--- config.mk ---
export PLATFORM = ihp-sg13g2
export DESIGN_NAME = divisor_seq
export DESIGN_NICKNAME = d
export VERILOG_FILES = /design/src/rtl/divisor_pkg.sv /design/src/rtl/divisor_paso.sv /design/src/rtl/divisor_seq.sv
export SDC_FILE = /design/constraint.sdc
export NUM_CORES = 1
export LEC_CHECK = 0
export CAP_MARGIN = 0
export CORE_AREA = 18 18 113 116
export CTS_BUF_LIST = sg13g2_buf_8
export CTS_CLUSTER_DIAMETER = 100
export DETAILED_ROUTE_END_ITERATION = 12
export DIE_AREA = 0 0 131 134
export DONT_BUFFER_PORTS = 1
export GPL_TIMING_DRIVEN = 0
export PLACE_DENSITY = 0.76
export SYNTH_ARGS = -nofsm -noshare
export SYNTH_HDL_FRONTEND = slang
export SYNTH_HIERARCHICAL = 1
export SYNTH_SLANG_ARGS = --single-unit
--- constraint.sdc ---
create_clock -name clk -period 1.8 [get_ports clk]
set_input_delay 0.09 -clock clk [delete_from_list [all_inputs] [get_ports clk]]
set_output_delay 0.09 -clock clk [all_outputs]
set_load 0.01 [all_outputs]
--- src/rtl/divisor_pkg.sv ---
// divisor_pkg: shared state encoding and sizing helpers for the sequential divider
package divisor_pkg;
  typedef enum logic [1:0] {IDLE, RUN, DONE} state_t;
  localparam int DEFAULT_WIDTH = 8;
  function automatic int cnt_width(input int w);
    return $clog2(w + 1);
  endfunction
  localparam int DEFAULT_CNT_W = cnt_width(DEFAULT_WIDTH);
endpackage

--- src/rtl/divisor_paso.sv ---
// divisor_paso: one combinational restoring-division step
module divisor_paso
  import divisor_pkg::*;
#(
  parameter int WIDTH = DEFAULT_WIDTH
) (
  input  logic [WIDTH:0]   r,
  input  logic             q_msb,
  input  logic [WIDTH-1:0] b,
  output logic [WIDTH:0]   r_nxt,
  output logic             q_bit
);
  logic [WIDTH:0] t;
  logic [WIDTH:0] bx;
  logic           unused_r_msb;
  assign unused_r_msb = r[WIDTH];
  assign t = {r[WIDTH-1:0], q_msb};
  assign bx = {1'b0, b};
  assign q_bit = t >= bx;
  assign r_nxt = q_bit ? t - bx : t;
endmodule

--- src/rtl/divisor_seq.sv ---
// divisor_seq: sequential unsigned restoring divider returning {remainder, quotient}
module divisor_seq
  import divisor_pkg::*;
#(
  parameter int WIDTH = DEFAULT_WIDTH
) (
  input  logic               clk,
  input  logic               rst_n,
  input  logic               start,
  input  logic [WIDTH-1:0]   A,
  input  logic [WIDTH-1:0]   B,
  output logic [2*WIDTH-1:0] C,
  output logic               busy,
  output logic               done,
  output logic               div_cero,
  output logic               cero,
  output logic               negativo
);
  localparam int CW = cnt_width(WIDTH);
  state_t           state;
  logic [WIDTH-1:0] q;
  logic [WIDTH-1:0] b_r;
  logic [WIDTH:0]   r;
  logic [WIDTH:0]   r_nxt;
  logic             q_bit;
  logic [CW-1:0]    cnt;
  divisor_paso #(.WIDTH(WIDTH)) u_paso (
    .r     (r),
    .q_msb (q[WIDTH-1]),
    .b     (b_r),
    .r_nxt (r_nxt),
    .q_bit (q_bit)
  );
  assign cero = C == '0;
  assign negativo = C[2*WIDTH-1];
  // control FSM plus quotient/remainder datapath, one quotient bit per RUN edge
  always_ff @(posedge clk) begin
    if (!rst_n) begin
      state    <= IDLE;
      q        <= '0;
      b_r      <= '0;
      r        <= '0;
      cnt      <= '0;
      C        <= '0;
      busy     <= 1'b0;
      done     <= 1'b0;
      div_cero <= 1'b0;
    end else begin
      case (state)
        IDLE: begin
          done <= 1'b0;
          if (start) begin
            busy <= 1'b1;
            if (B == '0) begin
              C        <= {A, {WIDTH{1'b1}}};
              div_cero <= 1'b1;
              done     <= 1'b1;
              state    <= DONE;
            end else begin
              q     <= A;
              b_r   <= B;
              r     <= '0;
              cnt   <= '0;
              state <= RUN;
            end
          end
        end
        RUN: begin
          q   <= {q[WIDTH-2:0], q_bit};
          r   <= r_nxt;
          cnt <= cnt + CW'(1);
          if (cnt == CW'(WIDTH - 1)) begin
            C        <= {r_nxt[WIDTH-1:0], q[WIDTH-2:0], q_bit};
            div_cero <= 1'b0;
            done     <= 1'b1;
            state    <= DONE;
          end
        end
        DONE: begin
          done  <= 1'b0;
          busy  <= 1'b0;
          state <= IDLE;
        end
        default: state <= IDLE;
      endcase
    end
  end
endmodule
--- ihp-sg13g2_excerpts/config.mk ---
# Some lines of ihp-sg13g2/config.mk
# A value set with ?= is a default, which the design's own settings replace.
export DONT_USE_CELLS += \
sg13g2_lgcp_1 \
sg13g2_sighold \
sg13g2_slgcp_1 \
sg13g2_dfrbp_2
export IO_PLACER_V ?= Metal2
export IO_PLACER_H ?= Metal3
export CORE_MARGIN ?= 17.5
export PLACE_DENSITY ?= 0.65
export MIN_ROUTING_LAYER    ?= Metal2
export MAX_ROUTING_LAYER    ?= Metal5
--- ihp-sg13g2_excerpts/tech.lef ---
# Some lines of ihp-sg13g2/lef/sg13g2_tech.lef
LAYER Metal2
  TYPE ROUTING ;
  DIRECTION VERTICAL ;
  PITCH 0.48 ;
  WIDTH 0.20 ;
END Metal2
LAYER Metal3
  TYPE ROUTING ;
  DIRECTION HORIZONTAL ;
  PITCH 0.42 ;
  WIDTH 0.20 ;
END Metal3
LAYER Metal4
  TYPE ROUTING ;
  DIRECTION VERTICAL ;
  PITCH 0.48 ;
  WIDTH 0.20 ;
END Metal4
LAYER Metal5
  TYPE ROUTING ;
  DIRECTION HORIZONTAL ;
  PITCH 0.42 ;
  WIDTH 0.20 ;
END Metal5
# Some lines of ihp-sg13g2/lef/sg13g2_stdcell.lef
SITE CoreSite
  CLASS CORE ;
  SIZE 0.48 BY 3.78 ;
END CoreSite
--- ihp-sg13g2_excerpts/setRC.tcl ---
# Some lines of ihp-sg13g2/setRC.tcl
# kohm/um and pF/um, for estimates until the routed wires are extracted.
set_layer_rc -layer Metal2 -resistance 2.53519E-03 -capacitance 1.69121E-04
set_layer_rc -layer Metal3 -resistance 1.54329E-03 -capacitance 1.82832E-04
set_layer_rc -layer Metal4 -resistance 6.31424E-04 -capacitance 1.66454E-04
set_layer_rc -layer Metal5 -resistance 6.84051E-04 -capacitance 8.57431E-05
set_wire_rc -signal -resistance 2.07259E-03 -capacitance 1.73072E-04
set_wire_rc -clock -resistance 2.48603E-03 -capacitance 1.44812E-04
--- ihp-sg13g2_excerpts/cells.lib ---
/* Excerpt of the cell library that the flow read, with its values unchanged. It holds, for a
   selection of cell families, the type with the most instances after synthesis (run 1). It also
   covers part of the worst setup path after layout (run 1). Some of that path's arcs have their
   delay table, in full. Of an arc's conditions, only those that set its delay on the path are kept.
   The other tables are samples, cut to their first index points. Other cells, attributes and tables
   are omitted. */
/* ihp-sg13g2/lib/sg13g2_stdcell_typ_1p20V_25C.lib */
library (sg13g2_stdcell_typ_1p20V_25C) {
  delay_model : table_lookup;
  capacitive_load_unit (1,pf);
  leakage_power_unit : "1pW";
  time_unit : "1ns";
  voltage_unit : "1V";
  nom_temperature : 25;
  nom_voltage : 1.2;
  operating_conditions (sg13g2_stdcell_typ_1p20V_25C) {
    process : 1;
    temperature : 25;
    voltage : 1.2;
  }
  lu_table_template (TIMING_DELAY_7x7ds1) {
    variable_1 : input_net_transition;
    variable_2 : total_output_net_capacitance;
  }
  power_lut_template (passive_POWER_7x1ds1) {
    variable_1 : input_transition_time;
  }
  cell (sg13g2_a21o_1) {
    area : 12.7008;
    pin (X) {
      direction : "output";
      function : "((A1*A2)+B1)";
      timing () {
        related_pin : "A2";
        timing_sense : positive_unate;
        timing_type : combinational;
        when : "!B1";
        cell_fall (TIMING_DELAY_7x7ds1) {
          index_1 ("0.0186, 0.0966, 0.174, 0.3294, 0.6408, 1.263, 2.5074");
          index_2 ("0.001, 0.0234, 0.039, 0.0648, 0.108, 0.18, 0.3");
          values ( \
            "0.100553, 0.165033, 0.201213, 0.259171, 0.355489, 0.515701, 0.782203", \
            "0.131804, 0.196942, 0.23306, 0.291116, 0.387456, 0.548023, 0.814058", \
            "0.153553, 0.220067, 0.256482, 0.31468, 0.411171, 0.57123, 0.837844", \
            "0.18601, 0.25557, 0.292401, 0.350942, 0.447564, 0.607951, 0.87445", \
            "0.229472, 0.306266, 0.343796, 0.40263, 0.499519, 0.660145, 0.926723", \
            "0.282862, 0.371853, 0.412092, 0.472445, 0.56862, 0.728643, 0.996356", \
            "0.351107, 0.459021, 0.503041, 0.567354, 0.664991, 0.826321, 1.09324" \
          );
        }
      }
    }
    pin (A1) {
      direction : "input";
      capacitance : 0.00271758;
    }
    pin (A2) {
      direction : "input";
      capacitance : 0.00280734;
    }
    pin (B1) {
      direction : "input";
      capacitance : 0.00263163;
    }
  }
  cell (sg13g2_a21oi_1) {
    area : 9.072;
    cell_leakage_power : 114.477;
    pin (Y) {
      direction : "output";
      function : "!((A1*A2)+B1)";
    }
    pin (A1) {
      direction : "input";
      capacitance : 0.00301392;
    }
    pin (A2) {
      direction : "input";
      capacitance : 0.00304949;
    }
    pin (B1) {
      direction : "input";
      capacitance : 0.00287829;
    }
  }
  cell (sg13g2_dfrbpq_1) {
    area : 48.9888;
    cell_leakage_power : 510.516;
    pin (Q) {
      direction : "output";
      function : "IQ";
    }
    pin (CLK) {
      direction : "input";
      capacitance : 0.00276968;
      internal_power () {
        rise_power (passive_POWER_7x1ds1) {
          index_1 ("0.0186, 0.0966");
          values ( \
            "0.0110468, 0.0106605" \
          );
        }
      }
    }
    pin (D) {
      direction : "input";
      capacitance : 0.00141962;
    }
    pin (RESET_B) {
      direction : "input";
      capacitance : 0.00508666;
    }
    ff (IQ,IQN) {
      clear : "RESET_B'";
      clocked_on : "CLK";
      next_state : "D";
    }
  }
  cell (sg13g2_nor2_1) {
    area : 7.2576;
    pin (Y) {
      direction : "output";
      function : "!(A+B)";
      timing () {
        related_pin : "B";
        timing_sense : negative_unate;
        timing_type : combinational;
        cell_rise (TIMING_DELAY_7x7ds1) {
          index_1 ("0.0186, 0.0966, 0.174, 0.3294, 0.6408, 1.263, 2.5074");
          index_2 ("0.001, 0.0234, 0.039, 0.0648, 0.108, 0.18, 0.3");
          values ( \
            "0.0354437, 0.167884, 0.257977, 0.406183, 0.654438, 1.06774, 1.75696", \
            "0.0583183, 0.203188, 0.293381, 0.442158, 0.690831, 1.10461, 1.79402", \
            "0.0706742, 0.236449, 0.327929, 0.476635, 0.725244, 1.14, 1.82824", \
            "0.0875366, 0.294866, 0.395804, 0.54924, 0.798443, 1.21217, 1.90141", \
            "0.110238, 0.382659, 0.507416, 0.682432, 0.944948, 1.36212, 2.05097", \
            "0.139966, 0.503209, 0.664244, 0.885028, 1.19355, 1.64636, 2.34522", \
            "0.178398, 0.659607, 0.878351, 1.16965, 1.5666, 2.11326, 2.89652" \
          );
        }
      }
    }
    pin (A) {
      direction : "input";
      capacitance : 0.00304068;
    }
    pin (B) {
      direction : "input";
      capacitance : 0.00291906;
    }
  }
  cell (sg13g2_o21ai_1) {
    area : 9.072;
    cell_leakage_power : 126.64;
    pin (Y) {
      direction : "output";
      function : "!((A1+A2)*B1)";
    }
    pin (A1) {
      direction : "input";
      capacitance : 0.00337155;
    }
    pin (A2) {
      direction : "input";
      capacitance : 0.0033406;
    }
    pin (B1) {
      direction : "input";
      capacitance : 0.00320963;
    }
  }
}
### The excerpt's cells in the synthesized netlist (run 1)

Cells by type:

| cell type | count | total area (µm²) |
|---|---|---|
| a21oi_1 | 54 | 489.9 |
| dfrbpq_1 | 50 | 2449.4 |
| o21ai_1 | 39 | 353.8 |
| nor2_1 | 18 | 130.6 |
| a21o_1 | 4 | 50.8 |
| types not in the excerpt (25) | 186 | 1794.1 |
| total | 351 | 5268.7 |

### Worst setup path after layout (run 1), arc by arc

Extracted parasitics: loads include the wires, and delays are computed at the effective capacitance, not at the whole load.

| launch | value |
|---|---|
| kind | register to register |
| launch clock arrival | 0.1748 ns |

Arcs:

| cell type | pins | transitions | input wire delay (ns) | input transition (ns) | output load (pF) | cell delay (ns) |
|---|---|---|---|---|---|---|
| dfrbpq_1 | CLK->Q | rise->fall | 0.0000 | 0.0314 | 0.0148 | 0.1941 |
| nand2b_2 | A_N->Y | fall->fall | 0.0001 | 0.0533 | 0.0223 | 0.1494 |
| o21ai_1 | A1->Y | fall->rise | 0.0002 | 0.0846 | 0.0124 | 0.1727 |
| o21ai_1 | A1->Y | rise->fall | 0.0001 | 0.1608 | 0.0140 | 0.1530 |
| a21o_1 | A2->X | fall->fall | 0.0002 | 0.1103 | 0.0080 | 0.1559 |
| a221oi_1 | A2->Y | fall->rise | 0.0001 | 0.0421 | 0.0106 | 0.2138 |
| xor2_1 | A->X | rise->rise | 0.0002 | 0.1942 | 0.0174 | 0.2352 |
| a22oi_1 | B1->Y | rise->fall | 0.0005 | 0.1779 | 0.0036 | 0.0951 |
| nor2_1 | B->Y | fall->rise | 0.0000 | 0.0792 | 0.0057 | 0.0831 |
| mux2_1 | A0->X | rise->rise | 0.0001 | 0.0756 | 0.0020 | 0.1066 |

| at the end point | value |
|---|---|
| arrival time | 1.7352 ns |
| data required time | 1.8586 ns |
| slack | 0.1234 ns |

==> results.md, run 1 <==
- Final setup violating endpoints: 0
- Sw Share: 19.25%
- Arrival time at the worst endpoint: approximately 1.7 ns
- CP startpoint kind: flop
- DR WL/cell: 23.86 um
- Vias per cell: 6.089
- Num rows: 25
- Max Clock Skew: approximately 0.0028 ns
- Unrepaired setup endpoints after global routing: no
- PortBufs: 0
- Final Hold Fails: 0
- Total power: 2.506 mW
- # diodes: 0
- Yosys warns: 4
- Largest net degree at the start of global routing: 9
- Crit Path Category: flop to flop
- Status: completed
- Pwr dens: 418.1 nW/um^2
- Total grt overflow: 0
- CTS tree: built
- Die height: 134 um
- Critical Path, Cell by Cell: nand2b_2 -> o21ai_1 -> o21ai_1 -> a21o_1 -> a221oi_1 -> xor2_1 -> a22oi_1 -> nor2_1 -> mux2_1
- CTS Buf Count: 9
- Antenna Nets Post-Route: 0
- Fmax: 596.5 MHz
- Core Footprint: 8936 sq um
- Non-filler cells, final: 436
- Drt drc: 0
- Clk sinks: 49
- Dpl cells: between 400 and 500
- Max-fanout violation count: 0
- Most frequent CP cell: o21ai_1
- VDD IR max: between 0.003 and 0.004 V
- CP max-delay cell: xor2_1
- Initial Util: 57.85%
- Largest stage delay, worst path: about 0.24 ns
- Gpl congestion: 0.4924
- Post-Synthesis Cells: 344
- Ratio of cells with drive above 1 in the final layout: under 10%
- DRT Wirelength: 10400 um
- GRT Util Overall: about 8%
- Initial antenna violation count: 0
- Final #Nets: 450
- DR iter-0 viols: 220
- Fin util: 67.07%
- Max_cap viols: 0
- IO Count: 40
- Critical path's top delay family: compound AO/OA/AOI/OAI gates
- Worst Path Required: roughly 1.9 ns
- Global-route wire length before repair: approximately 16000 um
- Die Wd: around 130 um
- Vias: 2655
- Final Cycle Share: 93.14%
- Area grow syn2layout: 15.94%
- Syn Area/Cell: approximately 15 sq um
- Hold Path Class: input port to flop
- CTS HTree Levels: 3
- Mapped Area: approximately 5200 sq um
- Relative slew slack: 85.21%
- Combinational Power Share: 11.5%
- Least-Margin Pin Slew: 0.3708 ns
- Clock buffer depth: 2
- Min cycle time layout: 1.677 ns
- Detailed placement HPWL: approximately 8200 um
- # Taps: 0
- CTS root buf: buf_8
- CP endpoint kind: flop
- Bufs and invs on worst path: 0
- Die ar.: 17550 sq um
- Slew Viols, Final: 0
- Switching power total: 0.4824 mW
- Int Pwr: around 2.0 mW
- Flop pwr share: 61.9%
- Max FO, Critical Path: 5
- Clock slew at reported path FFs: 0.03 ns
- Clock network power share: 26.6%
- Worst-Skew Late Latency: 0.17 ns
- Pleak: 210.6 nW
- Drt first pass iters: 4
- Vias in the first global route: approximately 2500
-- registers in the layout (all words and copies together) (netlist names) --
signal	count
C	16
b_r	8
q	8
r	8
cnt	4
state	2
busy	1
div_cero	1
done	1
-- layer usage --
metal | GRT usage [%] | wire [um]
Metal5 | 0 | 0
Metal4 | 0.3307 | 640
Metal3 | 12.31 | 4487
Metal2 | 21.27 | 5275
-- per-stage QoR --
step	cell area [sq um]	hold slack [ns]	TNS, ns	setup slack (ns)
floorplan	5518	0.1958	0	0.3181
global placement	5518	0.1986	0	0.0009691
detailed placement	5648	0.2015	-0.06521	-0.03795
CTS	5915	0.01065	0	0.1182
global route	5993	0.01523	0	0.01060
finish	5993	0.02142	0	0.1234
-- what timing repair did --
item | CTS | global route
setup buffers | 2 | 8
resized for setup | 0 | 1
hold buffers | 0 | 0
pin swaps | 1 | 5
setup endpoints to repair | 2 | 1
-- worst paths after layout --
path	from	endpoint	slack [ns]	cells after the start
setup / recovery	q[7]$_SDFFE_PN0P_	C[14]$_SDFFE_PN0P_	0.12	9
hold / removal	B[2]	b_r[2]$_SDFFE_PN0P_	0.02	2
setup reg to reg	q[7]$_SDFFE_PN0P_	C[14]$_SDFFE_PN0P_	0.12	9
hold reg to reg	q[1]$_SDFFE_PN0P_	q[1]$_SDFFE_PN0P_	0.31	2
-- cell usage in the layout, fill, tap and decap left out, drive strengths merged --
cell and n:
a21o 4, a21oi 53, a221oi 6, a22oi 9
and2 12, and3 2, and4 1, buf 57
dfrbpq 49, inv 29, mux2 9, nand2 33
nand2b 14, nand3 15, nor2 18, nor2b 6
nor3 8, nor4 7, o21ai 38, or2 2
or3 3, tiehi 49, xnor2 7, xor2 5
-- power groups by stage --
stage | clock (mW) | combinational [mW] | sequential, mW
6_report | 0.666 | 0.289 | 1.55
5_1_grt | 0.721 | 0.318 | 1.55
4_1_cts | 0.681 | 0.260 | 1.55
3_5_place_dp | 0 | 0.252 | 1.56
3_3_place_gp | 0 | 0.236 | 1.56
2_1_floorplan | 0 | 0.191 | 1.56
-- cell type report --
cell class	count	area (sq um)
Tie cell	49	355.6
Fill cell	451	2943
Sequential cell	49	2400
Buffer	20	161.5
Inverter	22	119.8
Multi-Input combinational cell	252	2484
Timing Repair Buffer	28	221.4
Clock buffer	9	212.3
Clock inverter	7	38.10
(Power assumes the default switching activity.)
==> run 2: changes to the inputs <==
RECOVER_POWER = 100   (was not set)
SETUP_SLACK_MARGIN = 0.2   (was not set)
clock period = 2 ns   (was 1.8 ns; I/O delays follow)
==> results.md, run 2 (synthesized netlist as in run 1, its figures left out) <==
- DR iter-0 viols: 228 (+3.6%)
- Global-route wire length before repair: 15850 um (unchanged)
- CTS Buf Count: 9 (unchanged)
- Top reg by flops: C
- Area after DPL: 5648 sq um (unchanged)
- Gpl congestion: 0.4924 (unchanged)
- Total power: 2.238 mW (-11%)
- Hold Startpoint: B[2]
- Initial Util: 57.85% (unchanged)
- Final #Nets: 450 (unchanged)
- Final setup margin: 0.2324 ns (+0.1090 ns)
- DR WL/cell: 23.78 um (-0.34%)
- Detailed placement HPWL: 8185 um (unchanged)
- Setup TNS: 0 ns (unchanged)
- Multi-input gate area: 2466 sq um (-0.73%)
- VDD IR max: 0.003034 V (-4.5%)
- Vias in the first global route: 2495 (unchanged)
- Top Layer Used: Metal4
- Core Footprint: 8936 sq um (unchanged)
- Worst Path Required: 2.05 ns (+0.19 ns)
- Unrepaired setup endpoints after global routing: no
- Area grow syn2layout: 15.09%
- Drt drc: 0 (unchanged)
- Die height: 134 um (unchanged)
- Most frequent cells in the layout: a21oi_1 (53), dfrbpq_1 (49), tiehi (49)
- Max-fanout violation count: 0 (unchanged)
- Num rows: 25 (unchanged)
- Final hold slack: 0.03418 ns (+0.01275 ns)
- Number of fill cells: 457 (+1.3%)
- Max Clock Skew: 0.002693 ns (-0.0001468 ns)
- Pleak: 211.8 nW (+0.56%)
- CTS HTree Levels: 3 (unchanged)
- DR WL Metal4: 750 um (+17%)
- Arrival time at the worst endpoint: 1.82 ns (+0.08 ns)
- Final setup violating endpoints: 0 (unchanged)
- CTS tree: built
- Largest register FFs: 16 (unchanged)
- Largest net degree at the start of global routing: 9 (unchanged)
- Total grt overflow: 0 (unchanged)
- Ratio of cells with drive above 1 in the final layout: 3.211% (-2.1 points)
- Min cycle time layout: 1.768 ns (+0.09105 ns)
- Die ar.: 17550 sq um (unchanged)
- Reg2reg path depth: 11 (+2)
- CP max-delay cell: dfrbpq_1
- Status: completed
- Clock slew at reported path FFs: 0.03 ns (about the same)
- Hold Path Class: input port to flop
- Routed Metal3 length: 4499 um (+0.27%)
- Max FO, Critical Path: 5 (unchanged)
- DP Worst Slack: 0.1621 ns (+0.2000 ns)
- Bufs and invs on worst path: 2 (+2)
- Fmax: 565.7 MHz (-5.2%)
- Flop2flop setup slack: 0.23 ns (+0.11 ns)
- WHS Endpoint: b_r[2]$_SDFFE_PN0P_
- Clock buffer depth: 2 (unchanged)
- Antenna Nets Post-Route: 0 (unchanged)
- Pwr dens: 376.1 nW/um^2 (-10%)
- Final Hold Fails: 0 (unchanged)
- Relative slew slack: 80.72% (-4.5 points)
- Initial antenna violation count: 0 (unchanged)
- Largest stage delay, worst path: 0.19 ns (-0.05 ns)
- # diodes: 0 (unchanged)
- Vias: 2653 (-0.075%)
- Dpl cells: 410 (unchanged)
- Die Wd: 131 um (unchanged)
- GRT Util Overall: 8.146% (unchanged)
- Crit Path Category: flop to flop
- Final Cell Area: 5949 sq um (-0.73%)
- IO Count: 40 (unchanged)
- Worst r2r dst: C[8]$_SDFFE_PN0P_
- Clk sinks: 49 (unchanged)
- CP endpoint kind: flop
- Critical Path, Cell by Cell: nand2b_1 -> o21ai_1 -> o21ai_1 -> a221oi_1 -> buf_1 -> buf_1 -> nand2b_1 -> xnor2_1 -> a22oi_1 -> nor2_1 -> mux2_1
- Worst-Skew Late Latency: 0.17 ns (about the same)
- R2r startpoint: q[7]$_SDFFE_PN0P_
- CP startpoint kind: flop
- Vias per cell: 6.085 (about the same)
- Fin util: 66.58% (-0.49 points)
- Drt first pass iters: 4 (unchanged)
- DRT Wirelength: 10370 um (-0.34%)
- Final Cycle Share: 88.38% (-4.8 points)
- Non-filler cells, final: 436 (unchanged)
- FF+latch area: 2400 sq um (unchanged)
- CTS root buf: buf_8
- Least-Margin Pin Slew: 0.4835 ns (+0.1127 ns)
- Critical path's top delay family: compound AO/OA/AOI/OAI gates
- Slew Viols, Final: 0 (unchanged)
- Commonest non-fill, non-tap cell in the layout: a21oi_1
- Max_cap viols: 0 (unchanged)
- Metal2 wire length: 5116 um (-3.0%)
- PortBufs: 0 (unchanged)
- Worst hold stages: 2 (unchanged)
- # Taps: 0 (unchanged)
-- run 2: worst max path at each step --
stage / start / cells after the start / endpoint
floorplan: q[7]$_SDFFE_PN0P_ / 9 / C[12]$_SDFFE_PN0P_
global placement: q[7]$_SDFFE_PN0P_ / 9 / C[12]$_SDFFE_PN0P_
detailed placement: q[7]$_SDFFE_PN0P_ / 9 / C[14]$_SDFFE_PN0P_
CTS: q[7]$_SDFFE_PN0P_ / 9 / C[14]$_SDFFE_PN0P_
global route: q[7]$_SDFFE_PN0P_ / 11 / C[8]$_SDFFE_PN0P_
finish: q[7]$_SDFFE_PN0P_ / 11 / C[8]$_SDFFE_PN0P_
-- run 2: repair_timing --
action,in CTS,in global routing
gates resized for setup,0,1
setup buffers,2,8
hold buffers,0,0
pin swaps,1,5
setup endpoints to repair,2,1
-- run 2: where the power goes --
part / internal, mW / switching [mW]
Sequential: 1.37 / 0.0249
Combinational: 0.0971 / 0.149
Clock: 0.342 / 0.254
-- run 2: layout make-up --
| cell class | instances | share of cell area, % |
|---|---|---|
| Multi-Input combinational cell | 252 | 41.45 |
| Tie cell | 49 | 5.977 |
| Inverter | 22 | 2.013 |
| Clock inverter | 7 | 0.6404 |
| Timing Repair Buffer | 28 | 3.416 |
| Sequential cell | 49 | 40.35 |
| Buffer | 20 | 2.592 |
| Clock buffer | 9 | 3.568 |
-- run 2: worst reg2reg max path, stage delays in order (launching register included) --
cell and delay [ns]:
dfrbpq_1 0.19, nand2b_1 0.17, o21ai_1 0.19, o21ai_1 0.15, a221oi_1 0.17, buf_1 0.13
buf_1 0.13, nand2b_1 0.10, xnor2_1 0.12, a22oi_1 0.10, nor2_1 0.08, mux2_1 0.11
-- run 2: metal layers --
layer	up-vias	global-route usage [%]
Metal2	1188	21.27
Metal5	-	0
Metal4	0	0.3307
Metal1	1360	-
Metal3	105	12.31
